## config.mk

```make
export PLATFORM = ihp-sg13g2
export DESIGN_NAME = compare_match_unit
export DESIGN_NICKNAME = d
export VERILOG_FILES = /design/src/rtl/compare_pkg.sv /design/src/rtl/compare_match_unit.sv
export SDC_FILE = /design/constraint.sdc
export NUM_CORES = 1
export LEC_CHECK = 0
export BUFFER_PORTS_ARGS = -buffer_cell sg13g2_buf_2
export CAP_MARGIN = 20
export CORE_MARGIN = 20
export CORE_UTILIZATION = 35
export DETAILED_ROUTE_END_ITERATION = 10
export SETUP_SLACK_MARGIN = 0.3
export SLEW_MARGIN = 0
export SYNTH_ARGS = -nofsm -noshare
export SYNTH_HDL_FRONTEND = slang
export SYNTH_SLANG_ARGS = --single-unit
```

## constraint.sdc

```tcl
create_clock -name clock -period 1.15 [get_ports clock]
set_input_delay 0.115 -clock clock [delete_from_list [all_inputs] [get_ports clock]]
set_output_delay 0.115 -clock clock [all_outputs]
set_load 0.005 [all_outputs]
```

## src/rtl/compare_pkg.sv

```systemverilog
// Shared types for the compare/match unit.
//   match_state_t : FSM encoding (IDLE, ARMED, FIRED)
package compare_pkg;

    typedef enum logic [1:0] {
        IDLE  = 2'd0,
        ARMED = 2'd1,
        FIRED = 2'd2
    } match_state_t;

endpackage

```

## src/rtl/compare_match_unit.sv

```systemverilog
// compare_match_unit
//   Compares the free-running counter value against a double-buffered compare
//   register. Produces a registered match pulse, a PWM level and a sticky
//   interrupt flag with overrun detection. New compare values enter through a
//   valid/ready handshake into a one-deep pending buffer and are promoted to the
//   active register only at the counter wrap (cnt == all ones).
// Ports
//   clock, reset            : rising-edge clock, async active-high reset
//   cnt                     : counter value (same clock domain)
//   cmp_valid/cmp_data/cmp_ready : compare value handshake
//   one_shot, arm, disarm   : FSM control
//   match_pulse             : one-cycle pulse, one cycle after a match
//   pwm_out                 : registered (cnt < active compare)
//   irq_flag, overrun       : sticky flags, cleared by irq_clear
module compare_match_unit
    import compare_pkg::*;
#(
    parameter int N = 8,
    parameter logic [N-1:0] CMP_RESET = '0
) (
    input  logic         clock,
    input  logic         reset,
    input  logic [N-1:0] cnt,
    input  logic         cmp_valid,
    input  logic [N-1:0] cmp_data,
    output logic         cmp_ready,
    input  logic         one_shot,
    input  logic         arm,
    input  logic         disarm,
    output logic         match_pulse,
    output logic         pwm_out,
    output logic         irq_flag,
    input  logic         irq_clear,
    output logic         overrun
);

    logic         r_pending;
    logic [N-1:0] r_pending_data;
    logic [N-1:0] r_active_cmp;
    match_state_t r_state;
    logic         r_match_pulse;
    logic         r_pwm;
    logic         r_irq;
    logic         r_overrun;

    logic w_boundary;
    logic w_xfer;
    logic w_match;

    assign w_boundary = (cnt == {N{1'b1}});
    assign w_xfer     = cmp_valid && !r_pending;
    // disarm suppresses a coincident match entirely
    assign w_match    = (r_state == ARMED) && (cnt == r_active_cmp) && !disarm;

    // Double buffer. A transfer in a boundary cycle can only happen when the
    // buffer was empty, so it lands in pending and waits a full period.
    always_ff @(posedge clock or posedge reset) begin
        if (reset) begin
            r_pending      <= 1'b0;
            r_pending_data <= '0;
            r_active_cmp   <= CMP_RESET;
        end else if (w_boundary && r_pending) begin
            r_active_cmp <= r_pending_data;
            r_pending    <= 1'b0;
        end else if (w_xfer) begin
            r_pending_data <= cmp_data;
            r_pending      <= 1'b1;
        end
    end

    always_ff @(posedge clock or posedge reset) begin
        if (reset) begin
            r_state <= IDLE;
        end else if (disarm) begin
            r_state <= IDLE;
        end else begin
            case (r_state)
                IDLE:    if (arm) r_state <= ARMED;
                ARMED:   if (w_match && one_shot) r_state <= FIRED;
                FIRED:   if (arm) r_state <= ARMED;
                default: r_state <= IDLE;
            endcase
        end
    end

    always_ff @(posedge clock or posedge reset) begin
        if (reset) begin
            r_pwm <= 1'b0;
        end else begin
            r_pwm <= (cnt < r_active_cmp);
        end
    end

    // A new match beats irq_clear: the flag stays set, overrun restarts at 0.
    always_ff @(posedge clock or posedge reset) begin
        if (reset) begin
            r_match_pulse <= 1'b0;
            r_irq         <= 1'b0;
            r_overrun     <= 1'b0;
        end else begin
            r_match_pulse <= w_match;
            if (w_match) begin
                r_irq     <= 1'b1;
                r_overrun <= irq_clear ? 1'b0 : (r_overrun | r_irq);
            end else if (irq_clear) begin
                r_irq     <= 1'b0;
                r_overrun <= 1'b0;
            end
        end
    end

    assign cmp_ready   = !r_pending;
    assign match_pulse = r_match_pulse;
    assign pwm_out     = r_pwm;
    assign irq_flag    = r_irq;
    assign overrun     = r_overrun;

endmodule

```

# ---- Word-level counts from Yosys, hierarchy flattened
# Cells that the tools add are included.
dict set report classes {
  order_cmp 1
  muxes 10
  n_reduce_logical 13
  bitwise 2
  eq_ne 6
}
# operator n
set op_table {}
lappend op_table {{$eq 8x8->1} 1}
lappend op_table {{$eq 8x8->1 const B} 1}
lappend op_table {{$lt 8x8->1} 1}
lappend op_table {{$mux 1} 6}
lappend op_table {{$mux 2} 3}
lappend op_table {{$logic_and 1x1->1} 5}
lappend op_table {{$pmux 2 s2} 1}
lappend op_table {{$reduce_and 2->1} 2}
lappend op_table {{$reduce_bool 2->1} 2}
lappend op_table {{$ne 3x1->1 const B} 1}
lappend op_table {{$ne 3x2->1 const B} 1}
lappend op_table {{$eq 2x1->1 const B} 1}
lappend op_table {{$eq 2x2->1 const B} 1}
lappend op_table {{$logic_not 1->1} 2}
lappend op_table {{$logic_not 2->1} 1}
lappend op_table {{$reduce_or 2->1} 1}
lappend op_table {{$not 1->1} 1}
lappend op_table {{$or 1x1->1} 1}
dict set report totals {
  ff_bits 23
  word_cells 40
}

# ---- Logic depth before layout (Yosys ltp)
# Gate-level depths: netlist of the first run.
dict set report logic_depth {
  ltp_word 7
  ltp_mapped 5
  mapped_depth_nobuf 4
}

# ---- Worst setup path before layout of the first run
# Ideal clock, no wire load.
dict set report synth_timing {
  kind {reg2reg}
  from {register r_active_cmp[7]}
  to {register r_overrun (netlist: overrun)}
  period_less_slack_ns 0.804
  setup_slack_ns 0.346
  arrival_ns 0.687
  path_stages_with_launch 5
  cell_sequence {dfrbpq_1 -> xor2_1 -> nor4_2 -> and3_1 -> a21o_1}
}
dict set report synth_via {
  elab_chain_cells 4
}
# element line_no
set synth_rtl {}
lappend synth_rtl {{start, declared} compare_match_unit.sv:39} ;# logic [N-1:0] r_active_cmp;
lappend synth_rtl {{start signal, assigned} compare_match_unit.sv:63} ;# r_active_cmp <= r_pending_data;
lappend synth_rtl {{$eq 8x8->1 *} compare_match_unit.sv:53} ;# assign w_match = (r_state == ARMED) && (cnt == r_active_cmp) && !disarm;
lappend synth_rtl {{$logic_and 1x1->1 * (2 in series)} compare_match_unit.sv:53}
lappend synth_rtl {{$mux 1 or $reduce_bool 2->1 (tied branches)} --}
lappend synth_rtl {{end signal, assigned} compare_match_unit.sv:104} ;# r_overrun <= irq_clear ? 1'b0 : (r_overrun | r_irq);
lappend synth_rtl {{end, declared} compare_match_unit.sv:44} ;# logic r_overrun;
# Mark *: on every way between the ends. The rest lies on a longest branch, timed or not.
# A chain may end at the register's enable or synchronous reset.

# ---- Worst setup path after layout of the first run
# Same ends and word-level chain as after synthesis.

==> impl_metrics.ini, run 1 <==
[status]
status = finished clean

[yosys]
ys_types = 23
synth_seq_area_share = 0.537
netlist_instances = 105
synthXorXnorAreaFrac = 0.0277
synth_mux_area_frac = 0.121
syn_area_mm2 = 0.00210
synth.avg_cell_area_um2 = 20.0
synth-simple-area-share = 0.228
synth_seq_cells = 23
ys_warn_count = 1
synth_comb_area_leader = simple AND/OR/NAND/NOR gates
syn-num-nets = 128
synth_compound_area_frac = 0.0588

[worst_hold_path]
hold_path.class = primary input to register

[sta]
setup_violations = 0
hold_viol_final = 0
finalSetupTns_ns = 0
fmax_ghz = 1.14
layout_setup_ws_ns = 0.273
worst_slew_pin_slew_ns = 0.223
slew_headroom = 0.911
maxSlewViolCount = 0
drv_fanout = 0
fin_crit_sh = 0.762
whs_ns = 0.0617
finalCriticalPeriod_ns = 0.877
rsz0062_at_grt = yes
final.setup_skew_ns = 0.00500

[pwr]
power.density_mw_per_mm2 = 663
p_clk_frac = 0.196
intPower_mw = 1.40
p_sw_mw = 0.257
p_seq_frac = 0.708
peakVddDrop_mv = 6.59
p_sw_frac = 0.155
combPwrFrac = 0.095
total_power_mw = 1.66
p_leak_nw = 200

[critical_path]
cpPeakStageDelay_ns = 0.19
worstSetupStartpoint = r_active_cmp[7]
path_cells = xor2_1, nor4_2, and3_1, a21o_1
reg2reg_from = r_active_cmp[7]
cp.required_ns = 1.22
arrival_ns = 0.95
worst_setup_path_end_kind = register
reg2reg_setup_slack_ns = 0.27
r2r_cells = 4
worstSetupStartpointType = register
crit_end = overrun
worstSetupPathType = register to register
critical_path.max_fanout = 3
worst_path_max_delay_cell = dfrbpq_2
reg2reg_to = overrun

[global_route]
grt_max_degree = 9
antenna_found_initial = 0
overflow = 0
grt_use_total = 0.0362
grt_pass1_wl_um = 5410
grt_pass1_vias = 875

[placed_design]
pre_cts_slack_ns = 0.230
place.gp.congestion = 0.510
port-buffer-count = 27
dp_hpwl_um = 2890
placed_cell_area_mm2 = 0.00236

[final_layout]
final_area_mm2 = 0.00251
final_layout_size_suffix_gt1_frac = 0.318
final_common_cell = buf_2
n_antenna_cell = 0
nets = 172
final_cell_mix = 28 x buf_2, 16 x dfrbpq_1, 14 x mux2_1
fillers = 335
syn2layout_area_growth_pct = 19.6

[clock_network]
clkSlewWorstSetupHoldPaths_ns = 0.05
clock-sinks = 23
cts_inserted_buffers = 5
cts_hold_buf = 0
cts_htree_levels = 2
insertion_delay_ns = 0.19
clockRootBuffer = buf_4
cts_tree = done
clockBufferDepth = 2

[route]
firstDrtPassIters = 4
postRouteAntennaNets = 0
totalWireLength_um = 3550
routed_via_density = 5.82
wire_per_inst_um = 24.0
drt_iter0_drc = 18
via_count = 861
drc = 0

[floorplanning]
die_w_um = 117
taps = 0
io_pins = 28
die_area_mm2 = 0.0138
start_util = 0.380
rows = 19
die_y_um = 117
coreArea_mm2 = 0.00552

[flow_run]
cap_viol_max_count = 0
[worst max-delay path: cells and delay by family, from the launching register on]
| family | cells | cell delay, ns |
|---|---|---|
| XOR/XNOR | 1 | 0.11 |
| flip-flops | 1 | 0.19 |
| AND/OR/NAND/NOR | 2 | 0.36 |
| AO/OA/AOI/OAI | 1 | 0.10 |
[cell families after synthesis]
kind of cell / after synthesis
flip-flops: 23
AO/OA/AOI/OAI: 12
multiplexers: 14
AND/OR/NAND/NOR: 45
XOR/XNOR: 4
buffers and inverters: 7
[layout make-up]
class | count | area [um2] | share of cell area
sequential | 23 | 1140 | 0.454
timing repair buffer | 38 | 343 | 0.137
inverter | 6 | 32.7 | 0.0130
clock inverter | 1 | 5.44 | 0.00217
clock buffer | 5 | 72.6 | 0.0289
multi-input combinational | 75 | 914 | 0.365
[timing repair]
| item | 4_1_cts | 5_1_grt |
|---|---|---|
| resized for setup | 6 | 5 |
| setup endpoints to repair | 11 | 13 |
| setup buffers | 4 | 2 |
| pin swaps | 5 | 7 |
| endpoints found under the hold margin | 0 | 0 |
[flip-flops by register name, indices dropped and copies added (netlist names)]
name	cells
irq_flag	1
pwm_out	1
r_pending	1
r_active_cmp	8
overrun	1
match_pulse	1
r_state	2
r_pending_data	8
[how the worst min path moves through the flow]
stage / start / to / slack, ns / depth (start not counted)
floorplan: disarm / r_state[0] / 0.17 / 1
global placement: disarm / r_state[0] / 0.25 / 2
detailed placement: disarm / r_state[0] / 0.26 / 2
CTS: disarm / r_state[0] / 0.05 / 2
global route: disarm / r_state[0] / 0.05 / 2
finish: disarm / r_state[0] / 0.06 / 2
[power by group through the flow]
| stage | clock (mW) | sequential, mW | combinational (mW) |
|---|---|---|---|
| after floorplan | 0 | 1.18 | 0.0971 |
| after global placement | 0 | 1.19 | 0.144 |
| after detailed placement | 0 | 1.19 | 0.149 |
| after CTS | 0.342 | 1.18 | 0.154 |
| after global routing | 0.368 | 1.18 | 0.173 |
| final | 0.326 | 1.18 | 0.159 |
[synth_stat cells]
library cell  instances  share of area
nor2b_1              12          0.052
nand4_1               1         0.0052
nand3b_1              3          0.018
a21o_1                1         0.0061
o21ai_1               6          0.026
buf_8                 1          0.011
nor2_1                1         0.0035
a21oi_1               3          0.013
and3_1                2          0.012
xor2_1                4          0.028
nand2b_1              8          0.035
and4_1                1         0.0069
a221oi_1              2          0.014
nand2_1               5          0.017
nor4_2                2          0.021
nor2_2                1         0.0052
inv_1                 6          0.016
dfrbpq_1             23           0.54
nor3_2                3          0.023
nand3_1               4          0.017
mux2_1               14           0.12
nor4_1                1         0.0052
or4_1                 1         0.0069
[stage by stage]
stage,util,std cells
2_1_floorplan,-,105
3_3_place_gp,0.427,136
3_5_place_dp,0.427,136
4_1_cts,0.448,146
5_1_grt,0.455,148
6_report,0.455,148
[routing by layer]
metal	wire length, um	GRT usage	vias up
Metal2	1830	0.0866	379
Metal4	16	0	0
Metal1	-	-	472
Metal5	0	0	-
Metal3	1700	0.0613	10
Note: power is estimated with default switching activity, not from simulation.
==> run 2, diff against run 1 <==
==> constraint.sdc (replaced) <==
create_clock -name clock -period 0.8 [get_ports clock]
set_input_delay 0.08 -clock clock [delete_from_list [all_inputs] [get_ports clock]]
set_output_delay 0.08 -clock clock [all_outputs]
set_load 0.005 [all_outputs]
==> impl_metrics.ini, run 2 (synthesis results as in run 1) <==
[sta]
whs_ns = 0.0275
fin_crit_sh = 1.07
rsz0062_at_grt = yes
slew_headroom = 0.929
maxSlewViolCount = 0
finalCriticalPeriod_ns = 0.855
worst_slew_pin_slew_ns = 0.177
final.setup_skew_ns = 0.00229
layout_setup_ws_ns = -0.0553
fmax_ghz = 1.17
drv_fanout = 0
hold_viol_final = 0
setup_violations = 11

[critical_path]
worstSetupPathType = register to register
worstSetupStartpointType = register
critical_path.max_fanout = 3
cp.required_ns = 0.88
r2r_cells = 4
arrival_ns = 0.93
worst_setup_path_end_kind = register

[final_layout]
final_layout_size_suffix_gt1_frac = 0.331
multiInputGateArea_um2 = 931
n_antenna_cell = 0
final_cell_mix = 30 x buf_2, 22 x buf_1, 19 x dfrbpq_1
top_regs = r_active_cmp: 8 flops, r_pending_data: 8 flops, r_state: 2 flops
fin_cells = 166
final_common_cell = buf_2
seq_area_mm2 = 0.00113
fillers = 334
syn2layout_area_growth_pct = 29.0
final_util = 0.490
nets = 188

[global_route]
antenna_found_initial = 0
grt_pass1_vias = 921
overflow = 0
grt_util_metal2 = 0.0894
grt_pass1_wl_um = 5470
metal3_usage = 0.0595
grt-busiest-layer = Metal2
metal4_usage = 0
grt_use_total = 0.0363
grt_max_degree = 9

[route]
postRouteAntennaNets = 0
via_count = 872
drt_iter0_drc = 21
totalWireLength_um = 3500
routed_via_density = 5.25
firstDrtPassIters = 4
drc = 0
wire_per_inst_um = 21.1

[pwr]
p_sw_frac = 0.156
p_sw_mw = 0.379
p_seq_frac = 0.693
combPwrFrac = 0.101
p_leak_nw = 188
intPower_mw = 2.05
power.density_mw_per_mm2 = 900
total_power_mw = 2.43
p_clk_frac = 0.206
peakVddDrop_mv = 6.64

[placed_design]
dp_cells = 150
dp_hpwl_um = 2910
port-buffer-count = 27
place.gp.congestion = 0.521

[clock_network]
clkSlewWorstSetupHoldPaths_ns = 0.04
clock-sinks = 23
cts_inserted_buffers = 5
cts_hold_buf = 0
clockRootBuffer = buf_4
insertion_delay_ns = 0.19
cts_htree_levels = 2
cts_tree = done
clockBufferDepth = 2

[floorplanning]
die_y_um = 117
coreArea_mm2 = 0.00552
io_pins = 28
start_util = 0.380
die_area_mm2 = 0.0138
taps = 0
die_w_um = 117
rows = 19

[status]
failed_checks = setup timing
status = finished with violations

[worst_hold_path]
hold_path.class = primary input to register
holdPathStages = 2

[flow_run]
cap_viol_max_count = 0
[run 2: cell count changes in the layout (fill, tap and decap cells not counted), sizes merged]
cell / delta
buf: +18
[run 2: metal layers]
| layer | vias up | wire length (um) |
|---|---|---|
| Metal1 | 509 | - |
| Metal2 | 357 | 1910 |
| Metal3 | 6 | 1540 |
| Metal4 | 0 | 42 |
| Metal5 | - | 0 |
[run 2: what timing repair did]
item                                    CTS  global route
endpoints found under the setup margin   28            28
endpoints found under the hold margin     0             0
setup buffers                             5             3
gates resized for setup                   4             7
pin swaps                                 6             5
[run 2: worst paths after layout]
kind,start,to,slack (ns)
max,r_active_cmp[0],overrun,-0.06
min,disarm,r_state[0],0.03
max reg2reg,r_active_cmp[0],overrun,-0.06
min reg2reg,r_pending_data[5],r_active_cmp[5],0.29
max in group asynchronous,reset,r_active_cmp[3],0.43
min in group asynchronous,reset,r_active_cmp[6],0.16
[run 2: area by class of cell]
cell class,count,area share
Sequential cell,23,0.419
Clock buffer,7,0.0322
Timing Repair Buffer,54,0.189
Inverter,6,0.0134
Multi-Input combinational cell,75,0.344
Clock inverter,1,0.00201
[run 2: power by group through the flow]
stage | combinational, mW | sequential, mW | clock (mW)
floorplan | 0.140 | 1.70 | 0
global placement | 0.232 | 1.70 | 0
detailed placement | 0.237 | 1.71 | 0
CTS | 0.243 | 1.69 | 0.520
global route | 0.267 | 1.69 | 0.568
finish | 0.245 | 1.69 | 0.502
[run 2: worst max-delay path: stages, from the launching register on]
cell	delay, ns
dfrbpq_1	0.18
xor2_1	0.10
nor4_2	0.18
and3_1	0.17
a21o_1	0.10
[run 2: stage by stage]
stage                     area, um2  setup slack, ns  setup TNS (ns)
after floorplan                2120         -0.00196        -0.00196
after global placement         2500          -0.0469          -0.340
after detailed placement       2500          -0.0559          -0.368
after CTS                      2630          -0.0487          -0.319
after global routing           2710           -0.105           -1.18
final                          2710          -0.0553          -0.503
==> run 3, diff against run 2 <==
--- a/config.mk
+++ b/config.mk
@@ -9,7 +9,9 @@
 export CAP_MARGIN = 20
 export CORE_MARGIN = 20
 export CORE_UTILIZATION = 35
+export CTS_CLUSTER_SIZE = 8
 export DETAILED_ROUTE_END_ITERATION = 10
+export PLACE_DENSITY = 0.63
 export SETUP_SLACK_MARGIN = 0.3
 export SLEW_MARGIN = 0
 export SYNTH_ARGS = -nofsm -noshare
==> impl_metrics.ini, run 3 (synthesis results as in run 1) <==
[route]
routed_via_density = 5.51
drc = 0
firstDrtPassIters = 4
postRouteAntennaNets = 0
wire_per_inst_um = 23.2
wl_metal3_um = 1630
metal4_length_um = 65
drt_iter0_drc = 28
wl_metal2_um = 2150
via_count = 915
totalWireLength_um = 3850

[clock_network]
clock-sinks = 23
clockRootBuffer = buf_4
cts_tree = done
cts_inserted_buffers = 5
cts_htree_levels = 2
insertion_delay_ns = 0.19
clockBufferDepth = 2
cts_hold_buf = 0
clkSlewWorstSetupHoldPaths_ns = 0.05

[floorplanning]
rows = 19
coreArea_mm2 = 0.00552
start_util = 0.380
taps = 0
io_pins = 28
die_w_um = 117
die_area_mm2 = 0.0138
die_y_um = 117

[worst_hold_path]
hold_path.class = primary input to register

[sta]
fin_crit_sh = 1.09
final.setup_skew_ns = 0.00366
setup_violations = 14
rsz0062_at_grt = yes
maxSlewViolCount = 0
hold_viol_final = 0
whs_ns = 0.0275
worst_slew_pin_slew_ns = 0.186
fmax_ghz = 1.14
finalCriticalPeriod_ns = 0.874
layout_setup_ws_ns = -0.0737
slew_headroom = 0.926
drv_fanout = 0

[pwr]
total_power_mw = 2.44
power.density_mw_per_mm2 = 878
peakVddDrop_mv = 6.38
p_leak_nw = 187

[global_route]
overflow = 0
antenna_found_initial = 0
grt_pass1_vias = 963
grt_use_total = 0.0396
grt_pass1_wl_um = 5910
grt_max_degree = 8

[status]
failed_checks = setup timing
status = finished with violations

[final_layout]
final_common_cell = buf_2
syn2layout_area_growth_pct = 32.4
final_cell_mix = 32 x buf_2, 18 x buf_1, 18 x dfrbpq_1
n_antenna_cell = 0
final_util = 0.503
top_regs = r_active_cmp: 8 flops, r_pending_data: 8 flops, r_state: 2 flops
final_layout_size_suffix_gt1_frac = 0.361
nets = 189

[critical_path]
arrival_ns = 0.95
critical_path.max_fanout = 3
worstSetupPathType = register to register
worstSetupStartpointType = register
worst_setup_path_end_kind = register
cp.required_ns = 0.88

[placed_design]
pre_cts_slack_ns = -0.0685
dp_hpwl_um = 3130
place.gp.congestion = 0.501
port-buffer-count = 27

[flow_run]
cap_viol_max_count = 0
[run 3: area by class of cell]
type                            instances  area [um2]
Clock buffer                            6        79.8
Timing Repair Buffer                   55         577
Clock inverter                          1        5.44
Fill cell                             327        2740
Inverter                                6        47.2
Sequential cell                        23        1140
Multi-Input combinational cell         75         931
[run 3: path summary, 6_finish.rpt]
kind                       slack [ns]         startpoint  cells past startpoint           endpoint
max                             -0.07    r_active_cmp[5]                      4            overrun
min                              0.03             disarm                      2         r_state[0]
max reg2reg                     -0.07    r_active_cmp[5]                      4            overrun
min reg2reg                      0.29  r_pending_data[5]                      2    r_active_cmp[5]
max in group asynchronous        0.46              reset                      3  r_pending_data[1]
min in group asynchronous        0.14              reset                      2    r_active_cmp[5]
[run 3: where the power goes]
| group | internal [mW] | total [mW] | switching [mW] |
|---|---|---|---|
| combinational | 0.142 | 0.254 | 0.112 |
| clock | 0.248 | 0.496 | 0.248 |
| sequential | 1.65 | 1.69 | 0.0340 |
| total | 2.04 | 2.44 | 0.394 |
[run 3: metal layers]
layer   up-vias  part of all wire  global-route usage
Metal5        -                 0                   0
Metal1      509                 -                   -
Metal3       16              0.42              0.0606
Metal2      390              0.56               0.103
Metal4        0             0.017                   0
[run 3: critical path, stage by stage (launching register included)]
cell and delay, ns:
dfrbpq_1 0.19, nor2b_1 0.08, nor4_2 0.20, and3_1 0.19, a21o_1 0.10
[run 3: through the flow]
step           cell area (um2)  std cells   TNS, ns
2_1_floorplan             2120        105  -0.00196
3_3_place_gp              2510        151    -0.412
3_5_place_dp              2510        151    -0.553
4_1_cts                   2680        162    -0.492
5_1_grt                   2780        166     -1.31
6_report                  2780        166    -0.351
[run 3: what timing repair did]
action,in CTS,in global routing
gates resized for setup,8,7
setup buffers,4,4
endpoints found under the setup margin,28,28
gates cloned,0,0
pin swaps,5,5
